### src/rtl/prio_encoder_rr_pkg.sv
// Shared types and helpers for the registered priority encoder.
package prio_enc_pkg;

    typedef enum logic {
        IDLE = 1'b0,
        HOLD = 1'b1
    } state_t;

    function automatic int unsigned idx_w(input int unsigned n);
        return (n < 2) ? 1 : $clog2(n);
    endfunction

endpackage

### src/rtl/prio_encoder_rr_pick.sv
// Combinational descending scan from 'start', wrapping N-1 after 0; first set bit wins.
module prio_pick
    import prio_enc_pkg::*;
#(
    parameter int unsigned N = 8,
    parameter int unsigned W = idx_w(N)
) (
    input  logic [N-1:0] req,
    input  logic [W-1:0] start,
    output logic [W-1:0] idx,
    output logic [N-1:0] onehot,
    output logic         hit
);

    always_comb begin
        int unsigned start_u;
        int unsigned k;
        logic [W-1:0] pos;
        start_u = 32'(start);
        k       = 0;
        pos     = '0;
        idx     = '0;
        hit     = |req;
        // Walk from the farthest scan position back to 'start' so the nearest hit overwrites last.
        for (int unsigned j = 0; j < N; j++) begin
            k   = N - 1 - j;
            pos = W'((start_u >= k) ? (start_u - k) : (start_u + N - k));
            if (req[pos]) begin
                idx = pos;
            end
        end
        onehot = hit ? (N'(1) << idx) : '0;
    end

endmodule

### src/rtl/prio_encoder_rr.sv
// Registered N-to-log2(N) priority encoder with valid/ready output.
// Define PRIO_ENC_RR_EN for round-robin selection; default is fixed highest-index-first.
module prio_encoder_rr
    import prio_enc_pkg::*;
#(
    parameter int unsigned N = 8,
    localparam int unsigned W = idx_w(N)
) (
    input  logic         clk,
    input  logic         rst_n,
    input  logic         en,
    input  logic [N-1:0] req,
    input  logic         out_ready,
    output logic         out_valid,
    output logic [W-1:0] out_idx,
    output logic [N-1:0] out_onehot
);

    state_t       state_q;
    logic         valid_q;
    logic [W-1:0] idx_q;
    logic [N-1:0] onehot_q;

    logic [W-1:0] start;
    logic [W-1:0] pick_idx;
    logic [N-1:0] pick_onehot;
    logic         pick_hit;
    logic         load;

    assign load = en && pick_hit && ((state_q == IDLE) || out_ready);

`ifdef PRIO_ENC_RR_EN
    logic [W-1:0] ptr_q;
    logic [W-1:0] ptr_d;

    // Granted line drops to lowest priority on the next scan.
    assign ptr_d = (pick_idx == '0) ? W'(N - 1) : (pick_idx - W'(1));
    assign start = ptr_q;

    always_ff @(posedge clk or negedge rst_n) begin
        if (!rst_n) begin
            ptr_q <= W'(N - 1);
        end else if (load) begin
            ptr_q <= ptr_d;
        end
    end
`else
    assign start = W'(N - 1);
`endif

    prio_pick #(
        .N (N),
        .W (W)
    ) u_pick (
        .req    (req),
        .start  (start),
        .idx    (pick_idx),
        .onehot (pick_onehot),
        .hit    (pick_hit)
    );

    always_ff @(posedge clk or negedge rst_n) begin
        if (!rst_n) begin
            state_q  <= IDLE;
            valid_q  <= 1'b0;
            idx_q    <= '0;
            onehot_q <= '0;
        end else begin
            case (state_q)
                IDLE: begin
                    if (en && pick_hit) begin
                        idx_q    <= pick_idx;
                        onehot_q <= pick_onehot;
                        valid_q  <= 1'b1;
                        state_q  <= HOLD;
                    end
                end
                HOLD: begin
                    if (out_ready) begin
                        if (en && pick_hit) begin
                            idx_q    <= pick_idx;
                            onehot_q <= pick_onehot;
                            valid_q  <= 1'b1;
                        end else begin
                            // Index keeps its last value; only valid and one-hot clear.
                            valid_q  <= 1'b0;
                            onehot_q <= '0;
                            state_q  <= IDLE;
                        end
                    end
                end
                default: begin
                    state_q <= IDLE;
                end
            endcase
        end
    end

    assign out_valid  = valid_q;
    assign out_idx    = idx_q;
    assign out_onehot = onehot_q;

endmodule

### config.mk
export PLATFORM = asap7
export DESIGN_NAME = prio_encoder_rr
export DESIGN_NICKNAME = d
export VERILOG_FILES = /design/src/rtl/prio_encoder_rr_pkg.sv /design/src/rtl/prio_encoder_rr_pick.sv /design/src/rtl/prio_encoder_rr.sv
export SDC_FILE = /design/constraint.sdc
export NUM_CORES = 1
export LEC_CHECK = 0
export ABC_CLOCK_PERIOD_IN_PS = 460
export BUFFER_PORTS_ARGS = -buffer_cell BUFx2_ASAP7_75t_R
export CAP_MARGIN = 20
export CORE_ASPECT_RATIO = 1.1
export CORE_MARGIN = 2
export CORE_UTILIZATION = 62
export CORNER = BC
export CTS_CLUSTER_DIAMETER = 50
export DETAILED_ROUTE_END_ITERATION = 7
export GPL_ROUTABILITY_DRIVEN = 0
export PLACE_DENSITY_LB_ADDON = 0.08
export SLEW_MARGIN = 20
export SYNTH_ARGS = -nofsm -noshare
export SYNTH_HDL_FRONTEND = slang
export SYNTH_HIERARCHICAL = 1
export SYNTH_MINIMUM_KEEP_SIZE = 0
export SYNTH_SLANG_ARGS = --single-unit
export TNS_END_PERCENT = 5
### constraint.sdc
# times in ps, capacitances in fF
create_clock -name clk -period 460 [get_ports clk]
set_input_delay 69 -clock clk [delete_from_list [all_inputs] [get_ports clk]]
set_output_delay 69 -clock clk [all_outputs]
set_load 0.5 [all_outputs]
### asap7_excerpts/config.mk
# From asap7/config.mk (excerpt)
# The design's config.mk overrides what is set with ?=.
export DONT_USE_CELLS          = *x1p*_ASAP7* *xp*_ASAP7*
export DONT_USE_CELLS          += SDF* ICG*
export MIN_ROUTING_LAYER       ?= M2
export MIN_CLK_ROUTING_LAYER   ?= M4
export MAX_ROUTING_LAYER       ?= M7
### asap7_excerpts/tech.lef
# From asap7/lef/asap7_tech_1x_201209.lef (excerpt)
LAYER M1
  TYPE ROUTING ;
  DIRECTION VERTICAL ;
  PITCH 0.036 ;
  WIDTH 0.018 ;
END M1
LAYER M2
  TYPE ROUTING ;
  DIRECTION HORIZONTAL ;
  WIDTH 0.018 ;
  PITCH 0.045 0.036 ;
END M2
LAYER M3
  TYPE ROUTING ;
  DIRECTION VERTICAL ;
  PITCH 0.036 ;
  WIDTH 0.018 ;
END M3
LAYER M4
  TYPE ROUTING ;
  DIRECTION HORIZONTAL ;
  PITCH 0.048 ;
  WIDTH 0.024 ;
END M4
LAYER M5
  TYPE ROUTING ;
  DIRECTION VERTICAL ;
  PITCH 0.048 ;
  WIDTH 0.024 ;
END M5
LAYER M6
  TYPE ROUTING ;
  DIRECTION HORIZONTAL ;
  PITCH 0.064 ;
  WIDTH 0.032 ;
END M6
LAYER M7
  TYPE ROUTING ;
  DIRECTION VERTICAL ;
  PITCH 0.064 ;
  WIDTH 0.032 ;
  TYPE ROUTING ;
  DIRECTION VERTICAL ;
END M7
# From asap7/lef/asap7sc7p5t_28_R_1x_220121a.lef (excerpt)
SITE asap7sc7p5t
  CLASS CORE ;
  SIZE 0.054 BY 0.270 ;
END asap7sc7p5t
### asap7_excerpts/setRC.tcl
# From asap7/setRC.tcl (excerpt)
# kohm/um and fF/um, for estimates until the routed wires are extracted.
set_layer_rc -layer M2 -resistance 4.62311E-02 -capacitance 1.84542E-01
set_layer_rc -layer M3 -resistance 3.63251E-02 -capacitance 1.53955E-01
set_layer_rc -layer M4 -resistance 2.03083E-02 -capacitance 1.89434E-01
set_layer_rc -layer M5 -resistance 1.93005E-02 -capacitance 1.71593E-01
set_layer_rc -layer M6 -resistance 1.18619E-02 -capacitance 1.76146E-01
set_layer_rc -layer M7 -resistance 1.25311E-02 -capacitance 1.47030E-01
set_wire_rc -signal -resistance 3.23151E-02 -capacitance 1.73323E-01
set_wire_rc -clock -resistance 5.13971E-02 -capacitance 1.44549E-01
### asap7_excerpts/cells.lib
/* An excerpt, not the whole library; the values are those that the flow read. Cells: for some kinds
   of gate, the type with the most instances after synthesis of run 1. It also covers part of the
   worst setup path after synthesis of run 1. Delay tables are given for some arcs of that path.
   Where several tables fit an arc's edges, the slowest sets its delay; tables that set no delay on
   this path are left out. The other tables are samples, cut to their first index points. Units and
   nominal conditions, the same in each file, are given once. Everything else is left out. */
/* asap7/lib/NLDM/asap7sc7p5t_AO_RVT_FF_nldm_211120.lib.gz */
library (asap7sc7p5t_AO_RVT_FF_nldm_211120) {
  delay_model : table_lookup;
  capacitive_load_unit (1,ff);
  leakage_power_unit : "1pW";
  time_unit : "1ps";
  voltage_unit : "1V";
  input_threshold_pct_fall : 50;
  input_threshold_pct_rise : 50;
  nom_temperature : 0;
  nom_voltage : 0.77;
  output_threshold_pct_fall : 50;
  output_threshold_pct_rise : 50;
  slew_lower_threshold_pct_fall : 10;
  slew_lower_threshold_pct_rise : 10;
  slew_upper_threshold_pct_fall : 90;
  slew_upper_threshold_pct_rise : 90;
  operating_conditions (PVT_0P77V_0C) {
    process : 1;
    temperature : 0;
    voltage : 0.77;
  }
  lu_table_template (delay_template_7x7_x1) {
    variable_1 : input_net_transition;
    variable_2 : total_output_net_capacitance;
  }
  cell (AO32x1_ASAP7_75t_R) {
    area : 0.11664;
    pin (Y) {
      direction : output;
      function : "(A1 * A2 * A3) + (B1 * B2)";
      timing () {
        related_pin : "B2";
        timing_sense : positive_unate;
        timing_type : combinational;
        when : "(A1 * A2 * !A3 * B1)";
        cell_fall (delay_template_7x7_x1) {
          index_1 ("5, 10, 20, 40, 80, 160, 320");
          index_2 ("0.72, 1.44, 2.88, 5.76, 11.52, 23.04, 46.08");
          values ( \
            "20.9491, 23.4262, 27.5459, 34.786, 48.3803, 75.12, 128.402", \
            "22.3644, 24.8512, 28.9608, 36.2063, 49.8099, 76.5502, 129.833", \
            "25.5046, 27.9711, 32.1009, 39.3443, 52.9414, 79.6802, 132.964", \
            "31.3721, 33.835, 38.1096, 45.3074, 59.019, 85.7427, 139.036", \
            "39.7385, 42.3619, 46.6577, 54.0337, 67.7743, 94.5449, 147.815", \
            "51.5792, 54.4751, 58.9684, 66.4794, 79.9093, 106.959, 160.443", \
            "68.613, 71.9, 76.836, 84.6859, 98.4374, 125.059, 178.413" \
          );
        }
      }
    }
    pin (A1) {
      direction : input;
      capacitance : 0.555933;
      rise_capacitance : 0.551033;
      fall_capacitance : 0.555933;
    }
    pin (A2) {
      direction : input;
      capacitance : 0.469737;
      rise_capacitance : 0.469737;
      fall_capacitance : 0.466388;
    }
    pin (A3) {
      direction : input;
      capacitance : 0.517448;
      rise_capacitance : 0.517448;
      fall_capacitance : 0.513832;
    }
    pin (B1) {
      direction : input;
      capacitance : 0.485909;
      rise_capacitance : 0.485159;
      fall_capacitance : 0.485909;
    }
    pin (B2) {
      direction : input;
      capacitance : 0.443089;
      rise_capacitance : 0.443089;
      fall_capacitance : 0.437955;
    }
  }
}
/* asap7/lib/NLDM/asap7sc7p5t_INVBUF_RVT_FF_nldm_220122.lib.gz */
library (asap7sc7p5t_INVBUF_RVT_FF_nldm_211120) {
  cell (INVx1_ASAP7_75t_R) {
    area : 0.04374;
    leakage_power () {
      value : 32.6162;
    }
    pin (Y) {
      direction : output;
      function : "!A";
    }
    pin (A) {
      direction : input;
      capacitance : 0.683716;
      rise_capacitance : 0.683678;
      fall_capacitance : 0.683716;
    }
  }
}
/* asap7/lib/NLDM/asap7sc7p5t_OA_RVT_FF_nldm_211120.lib.gz */
library (asap7sc7p5t_OA_RVT_FF_nldm_211120) {
  power_lut_template (power_template_7x7_x1) {
    variable_1 : input_transition_time;
    variable_2 : total_output_net_capacitance;
  }
  cell (OA211x2_ASAP7_75t_R) {
    area : 0.11664;
    leakage_power () {
      value : 109.87;
    }
    pin (Y) {
      direction : output;
      function : "(A1 * B * C) + (A2 * B * C)";
      internal_power () {
        related_pin : "C";
        when : "(!A1 * A2 * B)";
        rise_power (power_template_7x7_x1) {
          index_1 ("5, 10");
          index_2 ("1.44, 2.88, 5.76");
          values ( \
            "0.241871, 0.248194, 0.257926", \
            "0.239628, 0.245737, 0.255553" \
          );
        }
      }
    }
    pin (A1) {
      direction : input;
      capacitance : 0.541166;
      rise_capacitance : 0.536639;
      fall_capacitance : 0.541166;
    }
    pin (A2) {
      direction : input;
      capacitance : 0.570419;
      rise_capacitance : 0.570067;
      fall_capacitance : 0.570419;
    }
    pin (B) {
      direction : input;
      capacitance : 0.437017;
      rise_capacitance : 0.437017;
      fall_capacitance : 0.430291;
    }
    pin (C) {
      direction : input;
      capacitance : 0.447261;
      rise_capacitance : 0.447261;
      fall_capacitance : 0.439142;
    }
  }
}
/* asap7/lib/NLDM/asap7sc7p5t_SIMPLE_RVT_FF_nldm_211120.lib.gz */
library (asap7sc7p5t_SIMPLE_RVT_FF_nldm_250407) {
  lu_table_template (delay_template_7x7) {
    variable_1 : input_net_transition;
    variable_2 : total_output_net_capacitance;
  }
  cell (NAND2x1_ASAP7_75t_R) {
    area : 0.08748;
    cell_leakage_power : 73.0228;
    leakage_power () {
      value : 73.0228;
    }
    pin (Y) {
      direction : output;
      function : "(!A) + (!B)";
      timing () {
        related_pin : "A";
        timing_sense : negative_unate;
        timing_type : combinational;
        cell_fall (delay_template_7x7) {
          index_1 ("5, 10, 20, 40, 80, 160, 320");
          index_2 ("0.72, 1.44, 2.88, 5.76, 11.52, 23.04, 46.08");
          values ( \
            "5.66927, 7.16922, 10.1039, 15.9125, 27.5107, 50.6501, 96.9405", \
            "6.52672, 8.19198, 11.166, 17.006, 28.6087, 51.7564, 98.1068", \
            "7.63134, 9.55224, 12.9468, 19.0134, 30.6546, 53.8143, 100.117", \
            "8.94421, 11.3913, 15.4823, 22.4075, 34.6387, 57.8623, 104.193", \
            "9.953, 13.2663, 18.6856, 27.2252, 41.2865, 65.868, 112.31", \
            "9.6086, 14.2916, 21.6946, 33.1222, 50.7565, 79.1378, 128.274", \
            "6.20106, 12.6839, 22.9249, 38.5928, 61.92, 97.5273, 154.559" \
          );
        }
      }
    }
    pin (A) {
      direction : input;
      capacitance : 1.07898;
      rise_capacitance : 1.07898;
      fall_capacitance : 1.04531;
    }
    pin (B) {
      direction : input;
      capacitance : 1.08055;
      rise_capacitance : 1.07894;
      fall_capacitance : 1.08055;
    }
  }
  cell (OR3x4_ASAP7_75t_R) {
    area : 0.13122;
    pin (Y) {
      direction : output;
      function : "(A) + (B) + (C)";
      timing () {
        related_pin : "B";
        timing_sense : positive_unate;
        timing_type : combinational;
        cell_fall (delay_template_7x7) {
          index_1 ("5, 10, 20, 40, 80, 160, 320");
          index_2 ("2.88, 5.76, 11.52, 23.04, 46.08, 92.16, 184.32");
          values ( \
            "33.6342, 37.0247, 42.4656, 51.3313, 66.509, 94.4038, 148.666", \
            "34.7365, 38.1227, 43.5622, 52.4174, 67.5984, 95.4854, 149.76", \
            "36.9764, 40.36, 45.8017, 54.6702, 69.872, 97.7653, 152.029", \
            "41.6413, 45.0155, 50.4422, 59.3065, 74.5212, 102.401, 156.64", \
            "49.6635, 53.1204, 58.6526, 67.631, 82.9484, 110.917, 165.168", \
            "62.2092, 65.8244, 71.5661, 80.7469, 96.2438, 124.411, 178.779", \
            "81.8059, 85.6388, 91.7087, 101.316, 117.187, 145.473, 199.82" \
          );
        }
      }
    }
    pin (A) {
      direction : input;
      capacitance : 0.654447;
      rise_capacitance : 0.654447;
      fall_capacitance : 0.653535;
    }
    pin (B) {
      direction : input;
      capacitance : 0.61331;
      rise_capacitance : 0.601332;
      fall_capacitance : 0.61331;
    }
    pin (C) {
      direction : input;
      capacitance : 0.642274;
      rise_capacitance : 0.629665;
      fall_capacitance : 0.642274;
    }
  }
}
; The excerpt's cells in the synthesized netlist of run 1
[synth_cells_by_type]
columns = lib_cell, count, area_um2
row1 = OA211x2, 26, 3.033
row2 = INVx1, 24, 1.050
row3 = NAND2x1, 20, 1.750
row4 = AO32x1, 2, 0.233
row5 = OR3x4, 1, 0.131
row6 = types not in the excerpt (39), 158, 21.170
row7 = all cells, 231, 27.367

; Worst setup path after synthesis of run 1, arc by arc
; Ideal clock, no wire load.
[synth_launch]
kind = input port to flip-flop
input_arrival_ps = 69.0
[synth_arcs]
columns = lib_cell, pins, edge_in_out, input_transition_ps, fanout, load_cap_fF, cell_delay_ps, out_arrival_ps
row1 = NAND2x1, A to Y, rise to fall, 0.0, 2, 0.86, 5.1, 74.1
row2 = OA211x2, B to Y, fall to fall, 6.1, 2, 2.01, 27.0, 101.1
row3 = OR3x4, B to Y, fall to fall, 12.4, 3, 2.74, 35.1, 136.2
row4 = AND2x2, B to Y, fall to fall, 13.9, 2, 1.25, 16.5, 152.7
row5 = AND3x1, C to Y, fall to fall, 6.8, 1, 0.44, 11.2, 164.0
row6 = AO32x1, B2 to Y, fall to fall, 4.9, 1, 1.33, 23.0, 187.0
row7 = BUFx6f, A to Y, fall to fall, 11.6, 5, 5.19, 15.2, 202.2
row8 = OA21x2, A1 to Y, fall to fall, 7.9, 2, 1.06, 17.0, 219.1
row9 = OA211x2, B to Y, fall to fall, 7.7, 1, 0.44, 24.4, 243.5
row10 = OA211x2, C to Y, fall to fall, 8.8, 1, 0.65, 26.7, 270.2
row11 = OR3x1, C to Y, fall to fall, 9.2, 1, 0.62, 20.1, 290.4
[synth_capture]
arrival_time_ps = 290.4
required_time_ps = 454.3
path_slack_ps = 164.0

==> results of run 1 <==
-- cells in the final DEF, fill, tap and decap left out, types with 7 or more instances in the layout --
master / Yosys / layout
AND3x1: 16 / 16
NOR2x1: 15 / 15
DFFASRHQNx1: 13 / 13
INVx1: 24 / 24
AO21x1: 9 / 9
TIEHIx1: 1 / 16
OAI21x1: 7 / 7
OR3x1: 10 / 10
OA21x2: 9 / 9
AND2x2: 11 / 11
BUFx2: 0 / 27
OA211x2: 26 / 26
NAND2x1: 20 / 20
-- layout make-up --
cell class / count / area (um^2) / area share
clock buffer: 4 / 0.292 / 0.00999
inverter: 27 / 1.24 / 0.0424
multi-input combinational: 174 / 18.9 / 0.648
sequential: 13 / 4.93 / 0.169
tap: 50 / 1.46 / 0.0499
tie: 16 / 0.700 / 0.0240
timing repair buffer: 23 / 1.68 / 0.0574
-- sequential cells by signal (all words and copies together) (netlist names) --
name / cells
out_onehot: 8
state_q: 1
out_idx: 3
out_valid: 1
-- worst max path at each step --
stage / startpoint / endpoint / slack [ps] / cells after the start
floorplan: req[5] / out_onehot[0] / 164 / 11
global route: req[5] / out_onehot[0] / 171 / 11
finish: req[5] / out_onehot[0] / 174 / 11
global placement: req[5] / out_onehot[0] / 146 / 11
detailed placement: req[5] / out_onehot[0] / 144 / 11
CTS: req[5] / out_onehot[0] / 176 / 11
-- kinds of logic after synthesis --
group	Yosys count	share of synthesized area
compound gates	75	0.336
xor+xnor	4	0.0234
other cells	1	0.00160
buf+inv	43	0.127
simple gates	95	0.332
flops	13	0.180
-- critical path, delay by kind of cell --
kind	cells	cell delay [ps]
compound gates	5	136
simple gates	5	93
buf+inv	1	13
-- report_power, final --
group          leakage [nW]  total, mW  switching (mW)  internal [mW]
Combinational          15.0      0.103          0.0525         0.0506
Clock                 0.174     0.0256          0.0140         0.0116
Sequential             1.41     0.0448         0.00541         0.0393
Total                  16.6      0.173          0.0719          0.102
-- metal layers --
metal | vias up | share of wire | global-route usage
M1 | 866 | - | -
M2 | 1169 | 0.35 | 0.102
M3 | 78 | 0.57 | 0.136
M4 | 13 | 0.053 | 0.0101
M5 | 0 | 0.021 | 0.0173
M6 | 0 | 0 | 0
M7 | - | 0 | 0
==> results.py, run 1 <==
metrics = {
    "outcome": {
        "status": "complete, no violations",
    },
    "synthesis": {
        "yosysWarnings": 33,
        "ys_seq_elements": 13,
        "synth_cells": 231,
        "seq_area_frac_synth": 0.180,
        "synthFlopType": "DFFASRHQNx1",
        "yosys.area.top_type": "DFFASRHQNx1",
        "syn_area_um2": 27.4,
        "yosysMostFrequentCell": "OA211x2",
        "synth_area_per_cell_um2": 0.118,
        "synth_common_cells": "26 x OA211x2, 24 x INVx1, 20 x NAND2x1, 16 x AND3x1, 15 x NOR2x1",
        "ys_types": 44,
        "synth_top_area_frac": 0.180,
        "async_flop_share": 1.00,
        "yosys-top-cells-area": "DFFASRHQNx1 18%, OA211x2 11%, NAND2x1 6.4%, AND3x1 5.1%, NOR2x1 4.8%",
    },
    "drt": {
        "drtAntennaViolNets": 0,
        "drt_iter0_drc": 36,
        "route.detailed.drc": 0,
        "routed_wl_um": 529,
        "route.m4.wl_um": 28,
        "dr.pass1.iters": 4,
        "avgRoutedWirePerCell_um": 1.72,
        "dr_wl_m3_um": 302,
        "viasPerCell": 6.93,
        "vias": 2126,
        "wl_m2_um": 187,
    },
    "cells_and_area": {
        "postLayoutCoreUtil": 0.691,
        "layout-drive-gt1-share": 0.389,
        "antennaDiodeCount": 0,
        "fin_area_um2": 29.2,
        "fillCellCount": 280,
        "layout.nets": 270,
        "syn2layout_area_growth_pct": 6.71,
        "fin_cells": 307,
    },
    "worst_hold_path": {
        "hold_path.class": "in -> async",
    },
    "clock_network": {
        "cts_buffer_depth": 2,
        "cts_hold_buf": 0,
        "clk_latency_ps": 31,
        "cts_max_level": 1,
        "cts_setup_buffers": 0,
        "clock_sinks": 13,
        "cts_buffers": 3,
        "ctsResizeCount": 0,
        "cts_tree": "built",
        "root_buffer": "BUFx2",
        "clkTransAtPathRegs_ps": 18,
    },
    "grt": {
        "gr-usage-all-layers": 0.0560,
        "grt_pass1_vias": 1916,
        "grt_overflow": 0,
        "grt_pass1_wl_um": 860,
        "grt_max_degree": 36,
    },
    "setup_path": {
        "cp_cell_sequence": "BUFx2, NAND2x1, OA211x2, OR3x4, AND2x2, AND3x1, AO32x1, OA21x2, OA211x2, OA211x2, OR3x1",
        "end_kind": "flip-flop",
        "crit_top_cell": "OA211x2",
        "arrival_ps": 312,
        "crit_type": "in -> reg",
        "crit_path_top_delay_cell": "OR3x4",
        "cp_slowest_stage_delay_ps": 35,
        "cp-start-kind": "primary input",
        "crit_path_max_fanout": 5,
        "regToRegSetupSlack_ps": 294,
        "worst_r2r_path_depth": 3,
        "r2r_end": "out_onehot[2]",
        "crit_required_ps": 486,
        "timing.rr.start": "state_q",
    },
    "timing": {
        "period_minus_slack_ps": 286,
        "fmax_ghz": 3.50,
        "tightest_slew_ps": 86.6,
        "finalCritPeriodShare": 0.621,
        "slew_headroom": 0.729,
        "holdWs_ps": 38.6,
        "setup_viol_count_final": 0,
        "slew_viol_final": 0,
        "layout_setup_ws_ps": 174,
        "rsz0062_at_grt": "no",
        "final_hold_viol_count": 0,
        "totalNegativeSetupSlack_ps": 0,
        "clock-skew-final_ps": 2.00,
    },
    "floorplanning": {
        "die_x_um": 10.3,
        "core_um2": 42.3,
        "rows": 25,
        "start_util": 0.647,
        "ios": 24,
        "die_y_um": 11.0,
        "die_area_um2": 113,
    },
    "placed_design": {
        "portBuffers": 23,
        "dp_slack_ps": 144,
        "placed_cell_area_um2": 28.9,
        "dp_hpwl_um": 438,
        "dpl.cell_count": 303,
    },
    "pwr": {
        "ir_drop_uv": 1020,
        "leakage_nw": 16.6,
        "total_power_mw": 0.173,
        "p_per_area_nw_per_um2": 5940,
    },
    "flow_run": {
        "drv_cap": 0,
    },
}
Power figures use the tool's default switching activity.
==> inputs of run 2 (changes only) <==
Settings changed: ABC_AREA set to 1, ABC_CLOCK_PERIOD_IN_PS 460 to 300, CORE_UTILIZATION 62 to 60.
Clock period 460 ps to 300 ps, I/O delays scaled along.
==> results.py, run 2 <==
metrics = {
    "synthesis": {
        "yosysMostFrequentCell": "NAND2x1",
        "ys_seq_elements": 13,
        "synthFlopType": "DFFASRHQNx1",
        "async_flop_share": 1.00,
        "yosysWarnings": 33,
        "yosys.area.top_type": "DFFASRHQNx1",
        "ys_types": 27,
        "synth_top_area_frac": 0.181,
        "seq_area_frac_synth": 0.181,
        "syn_area_um2": 27.3,
        "synth_common_cells": "42 x NAND2x1, 36 x OAI21x1, 33 x INVx1, 33 x NOR2x1, 22 x AOI21x1",
        "yosys-top-cells-area": "DFFASRHQNx1 18%, OAI21x1 15%, NAND2x1 13%, NOR2x1 11%, AOI21x1 9.4%",
        "synth_area_per_cell_um2": 0.113,
        "synth_cells": 241,
    },
    "timing": {
        "totalNegativeSetupSlack_ps": 0,
        "final_hold_viol_count": 0,
        "period_minus_slack_ps": 230,
        "holdWs_ps": 15.1,
        "rsz0062_at_grt": "no",
        "setup_viol_count_final": 0,
        "finalCritPeriodShare": 0.766,
        "slew_viol_final": 0,
        "layout_setup_ws_ps": 70.1,
        "clock-skew-final_ps": 1.93,
        "tightest_slew_ps": 67.4,
        "slew_headroom": 0.789,
        "fmax_ghz": 4.35,
    },
    "cells_and_area": {
        "multi_input_area_um2": 19.1,
        "regArea_um2": 4.93,
        "final_common_cell": "NAND2x1",
        "largest_register_ff_count": 8,
        "fin_cells": 324,
        "layout.nets": 287,
        "postLayoutCoreUtil": 0.699,
        "antennaDiodeCount": 0,
        "layout-drive-gt1-share": 0.237,
        "mostFrequentLayoutCells": "42 x NAND2x1, 36 x OAI21x1, 33 x INVx1, 33 x NOR2x1, 27 x BUFx2",
        "fillCellCount": 266,
        "syn2layout_area_growth_pct": 10.2,
        "fin_area_um2": 30.0,
    },
    "pwr": {
        "total_power_mw": 0.312,
        "power.switching_mw": 0.158,
        "p_comb_frac": 0.645,
        "swShare": 0.507,
        "sequentialPowerShare": 0.232,
        "p_int_mw": 0.154,
        "clkPwrFrac": 0.124,
        "ir_drop_uv": 2130,
        "leakage_nw": 15.8,
        "p_per_area_nw_per_um2": 10400,
    },
    "setup_path": {
        "arrival_ps": 255,
        "cp_cell_sequence": "BUFx2, NAND2x1, INVx1, OAI21x1, AND2x2, NOR2x1, NOR2x1, INVx1, AO21x1, AOI21x1, OAI21x1, NAND3x2, NOR2x2, NAND2x1, OAI21x1",
        "cp_slowest_stage_delay_ps": 22,
        "end_kind": "flip-flop",
        "crit_path_max_fanout": 3,
        "timing.rr.start": "state_q",
        "crit_required_ps": 325,
        "crit_top_cell": "OAI21x1",
        "worst_r2r_path_depth": 4,
        "regToRegSetupSlack_ps": 159,
        "cp-start-kind": "primary input",
        "crit_path_top_delay_cell": "AO21x1",
        "r2r_end": "out_onehot[1]",
        "crit_type": "in -> reg",
    },
    "clock_network": {
        "cts_hold_buf": 0,
        "cts_tree": "built",
        "cts_buffers": 3,
        "cts_buffer_depth": 2,
        "clk_latency_ps": 30,
        "ctsResizeCount": 0,
        "cts_max_level": 1,
        "clkTransAtPathRegs_ps": 17,
        "root_buffer": "BUFx2",
        "clock_sinks": 13,
        "cts_setup_buffers": 0,
    },
    "floorplanning": {
        "rows": 25,
        "start_util": 0.634,
        "ios": 24,
        "die_y_um": 11.1,
        "die_x_um": 10.4,
        "die_area_um2": 115,
        "core_um2": 43.0,
    },
    "worst_hold_path": {
        "hold_path.class": "in -> async",
    },
    "flow_run": {
        "drv_cap": 0,
    },
    "drt": {
        "route.detailed.drc": 0,
        "vias": 1935,
        "dr.pass1.iters": 3,
        "avgRoutedWirePerCell_um": 1.48,
        "viasPerCell": 5.97,
        "routed_wl_um": 479,
        "drtAntennaViolNets": 0,
        "drt_iter0_drc": 24,
    },
    "placed_design": {
        "dp_hpwl_um": 425,
        "dp_slack_ps": 37.6,
        "portBuffers": 23,
        "dpl.cell_count": 320,
        "placed_cell_area_um2": 29.8,
    },
    "grt": {
        "gr-usage-all-layers": 0.0533,
        "grt_max_degree": 24,
        "grt_pass1_vias": 1794,
        "grt_pass1_wl_um": 828,
        "grt_overflow": 0,
    },
    "outcome": {
        "status": "complete, no violations",
    },
}
[run 2: cell types whose count changed in the layout (fill, tap and decap cells not counted), moves of 10 or more]
cell,delta
NAND2x1,+22
OA211x2,-26
NOR2x1,+18
OR3x1,-10
OAI21x1,+29
AND3x1,-16
AOI21x1,+19
[run 2: cell families (layout without fill, tap and decap cells)]
family,after synthesis,count (layout),synth area share
buffers and inverters,49,67,0.118
DFF,13,13,0.181
other,1,16,0.00160
AOI/OAI and AO/OA,74,74,0.304
xor gates and xnor gates,6,6,0.0353
and+or+nand+nor,98,98,0.361
[run 2: layout make-up]
type | count | area share
repair buffers | 23 | 0.0558
flip-flops and latches | 13 | 0.164
tie cells | 16 | 0.0233
multi-input cells | 178 | 0.635
inverters | 40 | 0.0636
well taps | 50 | 0.0485
clock buffers | 4 | 0.00970
[run 2: metal layers]
| layer | GRT usage | wire length, um |
|---|---|---|
| M7 | 0 | 0 |
| M3 | 0.106 | 235 |
| M6 | 0 | 0 |
| M4 | 0.0183 | 36 |
| M5 | 0.0107 | 10 |
| M2 | 0.122 | 198 |
[run 2: power groups by stage]
stage	logic (mW)	clock network [mW]	registers [mW]
after floorplan	0.179	0	0.0728
after global placement	0.197	0	0.0735
after detailed placement	0.199	0	0.0737
after CTS	0.199	0.0392	0.0723
after global routing	0.212	0.0421	0.0727
final	0.201	0.0385	0.0722
[run 2: worst max-delay path by stage]
| stage | start | to | cells past startpoint |
|---|---|---|---|
| 6_report | req[5] | out_onehot[4] | 15 |
| 5_1_grt | req[5] | out_onehot[4] | 15 |
| 4_1_cts | req[5] | out_onehot[4] | 15 |
| 3_5_place_dp | req[5] | out_onehot[4] | 15 |
| 3_3_place_gp | req[5] | out_onehot[4] | 15 |
| 2_1_floorplan | req[5] | out_onehot[0] | 14 |
[run 2: worst max-delay path: cells and delay by family]
family / cells / cell delay (ps)
AOI/OAI and AO/OA: 5 / 76
buffers and inverters: 3 / 35
and+or+nand+nor: 7 / 96
==> inputs of run 3 (changes only) <==
Settings changed: ABC_AREA 1 to 0, ABC_CLOCK_PERIOD_IN_PS 300 to 200, CORE_UTILIZATION 60 to 54.
Clock period 300 ps to 200 ps, I/O delays scaled along.
==> results.py, run 3 (synthesis gave the netlist of run 1 again) <==
metrics = {
    "drt": {
        "routed_wl_um": 574,
        "route.detailed.drc": 0,
        "vias": 2238,
        "avgRoutedWirePerCell_um": 1.69,
        "dr.pass1.iters": 3,
        "drt_iter0_drc": 71,
        "viasPerCell": 6.60,
        "drtAntennaViolNets": 0,
    },
    "setup_path": {
        "crit_required_ps": 227,
        "timing.rr.start": "state_q",
        "crit_top_cell": "OA211x2",
        "arrival_ps": 252,
        "regToRegSetupSlack_ps": 44,
        "crit_path_start": "req[5]",
        "crit_type": "in -> reg",
        "cp_top_family": "compound AO/OA/AOI/OAI gates",
        "crit_cells": 11,
        "cp_cell_sequence": "BUFx12f, NAND2x2, OA211x2, OR3x4, AND2x4, AND3x1, AO32x1, OA21x2, OA211x2, OA211x2, OR3x1",
        "cp_slowest_stage_delay_ps": 34,
        "worst_r2r_path_depth": 3,
        "cp-start-kind": "primary input",
        "critical_path_buf_inv_count": 1,
        "r2r_end": "out_onehot[2]",
        "crit_path_top_delay_cell": "OR3x4",
        "end_kind": "flip-flop",
        "crit_path_max_fanout": 4,
        "cp-endpoint": "out_onehot[0]",
    },
    "cells_and_area": {
        "mostFrequentLayoutCells": "26 x OA211x2, 26 x BUFx2, 25 x BUFx3",
        "layout-drive-gt1-share": 0.484,
        "layout.nets": 298,
        "largest_register_ff_count": 8,
        "fin_area_um2": 32.9,
        "fin_cells": 339,
        "syn2layout_area_growth_pct": 20.2,
        "antennaDiodeCount": 0,
    },
    "flow_run": {
        "drv_cap": 0,
    },
    "timing": {
        "final_hold_viol_count": 0,
        "slew_headroom": 0.788,
        "fmax_ghz": 4.44,
        "clock-skew-final_ps": 2.14,
        "holdWs_ps": 11.9,
        "tightest_slew_ps": 67.8,
        "slew_viol_final": 0,
        "period_minus_slack_ps": 225,
        "finalCritPeriodShare": 1.13,
        "rsz0062_at_grt": "yes",
        "totalNegativeSetupSlack_ps": -158,
        "setup_viol_count_final": 8,
        "layout_setup_ws_ps": -25.3,
    },
    "grt": {
        "grt_pass1_vias": 2154,
        "grt_overflow": 0,
        "gr-usage-all-layers": 0.0565,
        "grt_pass1_wl_um": 932,
        "grt_max_degree": 36,
    },
    "pwr": {
        "leakage_nw": 19.9,
        "swShare": 0.402,
        "ir_drop_uv": 2220,
        "power.switching_mw": 0.179,
        "p_int_mw": 0.267,
        "sequentialPowerShare": 0.229,
        "clkPwrFrac": 0.132,
        "p_per_area_nw_per_um2": 13600,
        "p_comb_frac": 0.639,
    },
    "placed_design": {
        "dp_slack_ps": -64.3,
        "dp_hpwl_um": 472,
        "portBuffers": 23,
        "dpl.cell_count": 331,
        "placed_cell_area_um2": 31.4,
    },
    "clock_network": {
        "clkTransAtPathRegs_ps": 18,
        "clock_sinks": 13,
        "cts_buffers": 3,
        "cts_buffer_depth": 2,
        "clk_latency_ps": 31,
        "cts_max_level": 1,
        "root_buffer": "BUFx2",
        "cts_tree": "built",
    },
    "floorplanning": {
        "rows": 27,
        "die_x_um": 10.8,
        "core_um2": 48.8,
        "die_area_um2": 124,
        "ios": 24,
        "die_y_um": 11.5,
        "start_util": 0.561,
    },
    "outcome": {
        "status": "finished, violations left",
        "violations": "setup timing",
    },
    "worst_hold_path": {
        "hold_path.class": "in -> async",
    },
}
## run 3: worst min-delay path by stage
stage,from,cells after the start,end,slack [ps]
floorplan,rst_n,0,out_idx[0],13
global placement,rst_n,1,out_onehot[1],34
detailed placement,rst_n,1,state_q,34
CTS,rst_n,1,state_q,0.1
global route,rst_n,2,state_q,11
finish,rst_n,2,out_onehot[4],12
## run 3: repair_timing
item | 4_1_cts | 5_1_grt
gates cloned | 0 | 0
endpoints found under the setup margin | 9 | 9
setup buffers | 2 | 1
hold buffers | 0 | 1
pin swaps | 21 | 9
resized for setup | 14 | 3
hold endpoints to repair | 0 | 5
## run 3: per-stage QoR
stage,total power [mW],util
2_1_floorplan,0.321,-
3_3_place_gp,0.367,0.642
3_5_place_dp,0.368,0.642
4_1_cts,0.441,0.667
5_1_grt,0.465,0.674
6_report,0.447,0.674
## run 3: layer usage
| layer | global-route usage | routed length (um) |
|---|---|---|
| M2 | 0.105 | 201 |
| M3 | 0.136 | 327 |
| M4 | 0.00969 | 31 |
| M5 | 0.0169 | 13 |
| M6 | 0 | 0 |
| M7 | 0 | 0 |
## run 3: cell type report
type / count / area [um^2]
clock buffers: 4 / 0.292
fillers: 311 / 15.9
inverters: 27 / 1.24
multi-input cells: 174 / 19.6
tie cells: 16 / 0.700
flip-flops and latches: 13 / 4.93
repair buffers: 51 / 4.61
well taps: 54 / 1.57
## run 3: power by group through the flow
stage          combinational [mW]  sequential, mW  clock (mW)
5_1_grt                     0.299           0.104      0.0630
4_1_cts                     0.278           0.103      0.0603
3_5_place_dp                0.264           0.105           0
6_report                    0.285           0.102      0.0589
2_1_floorplan               0.220           0.102           0
3_3_place_gp                0.263           0.104           0
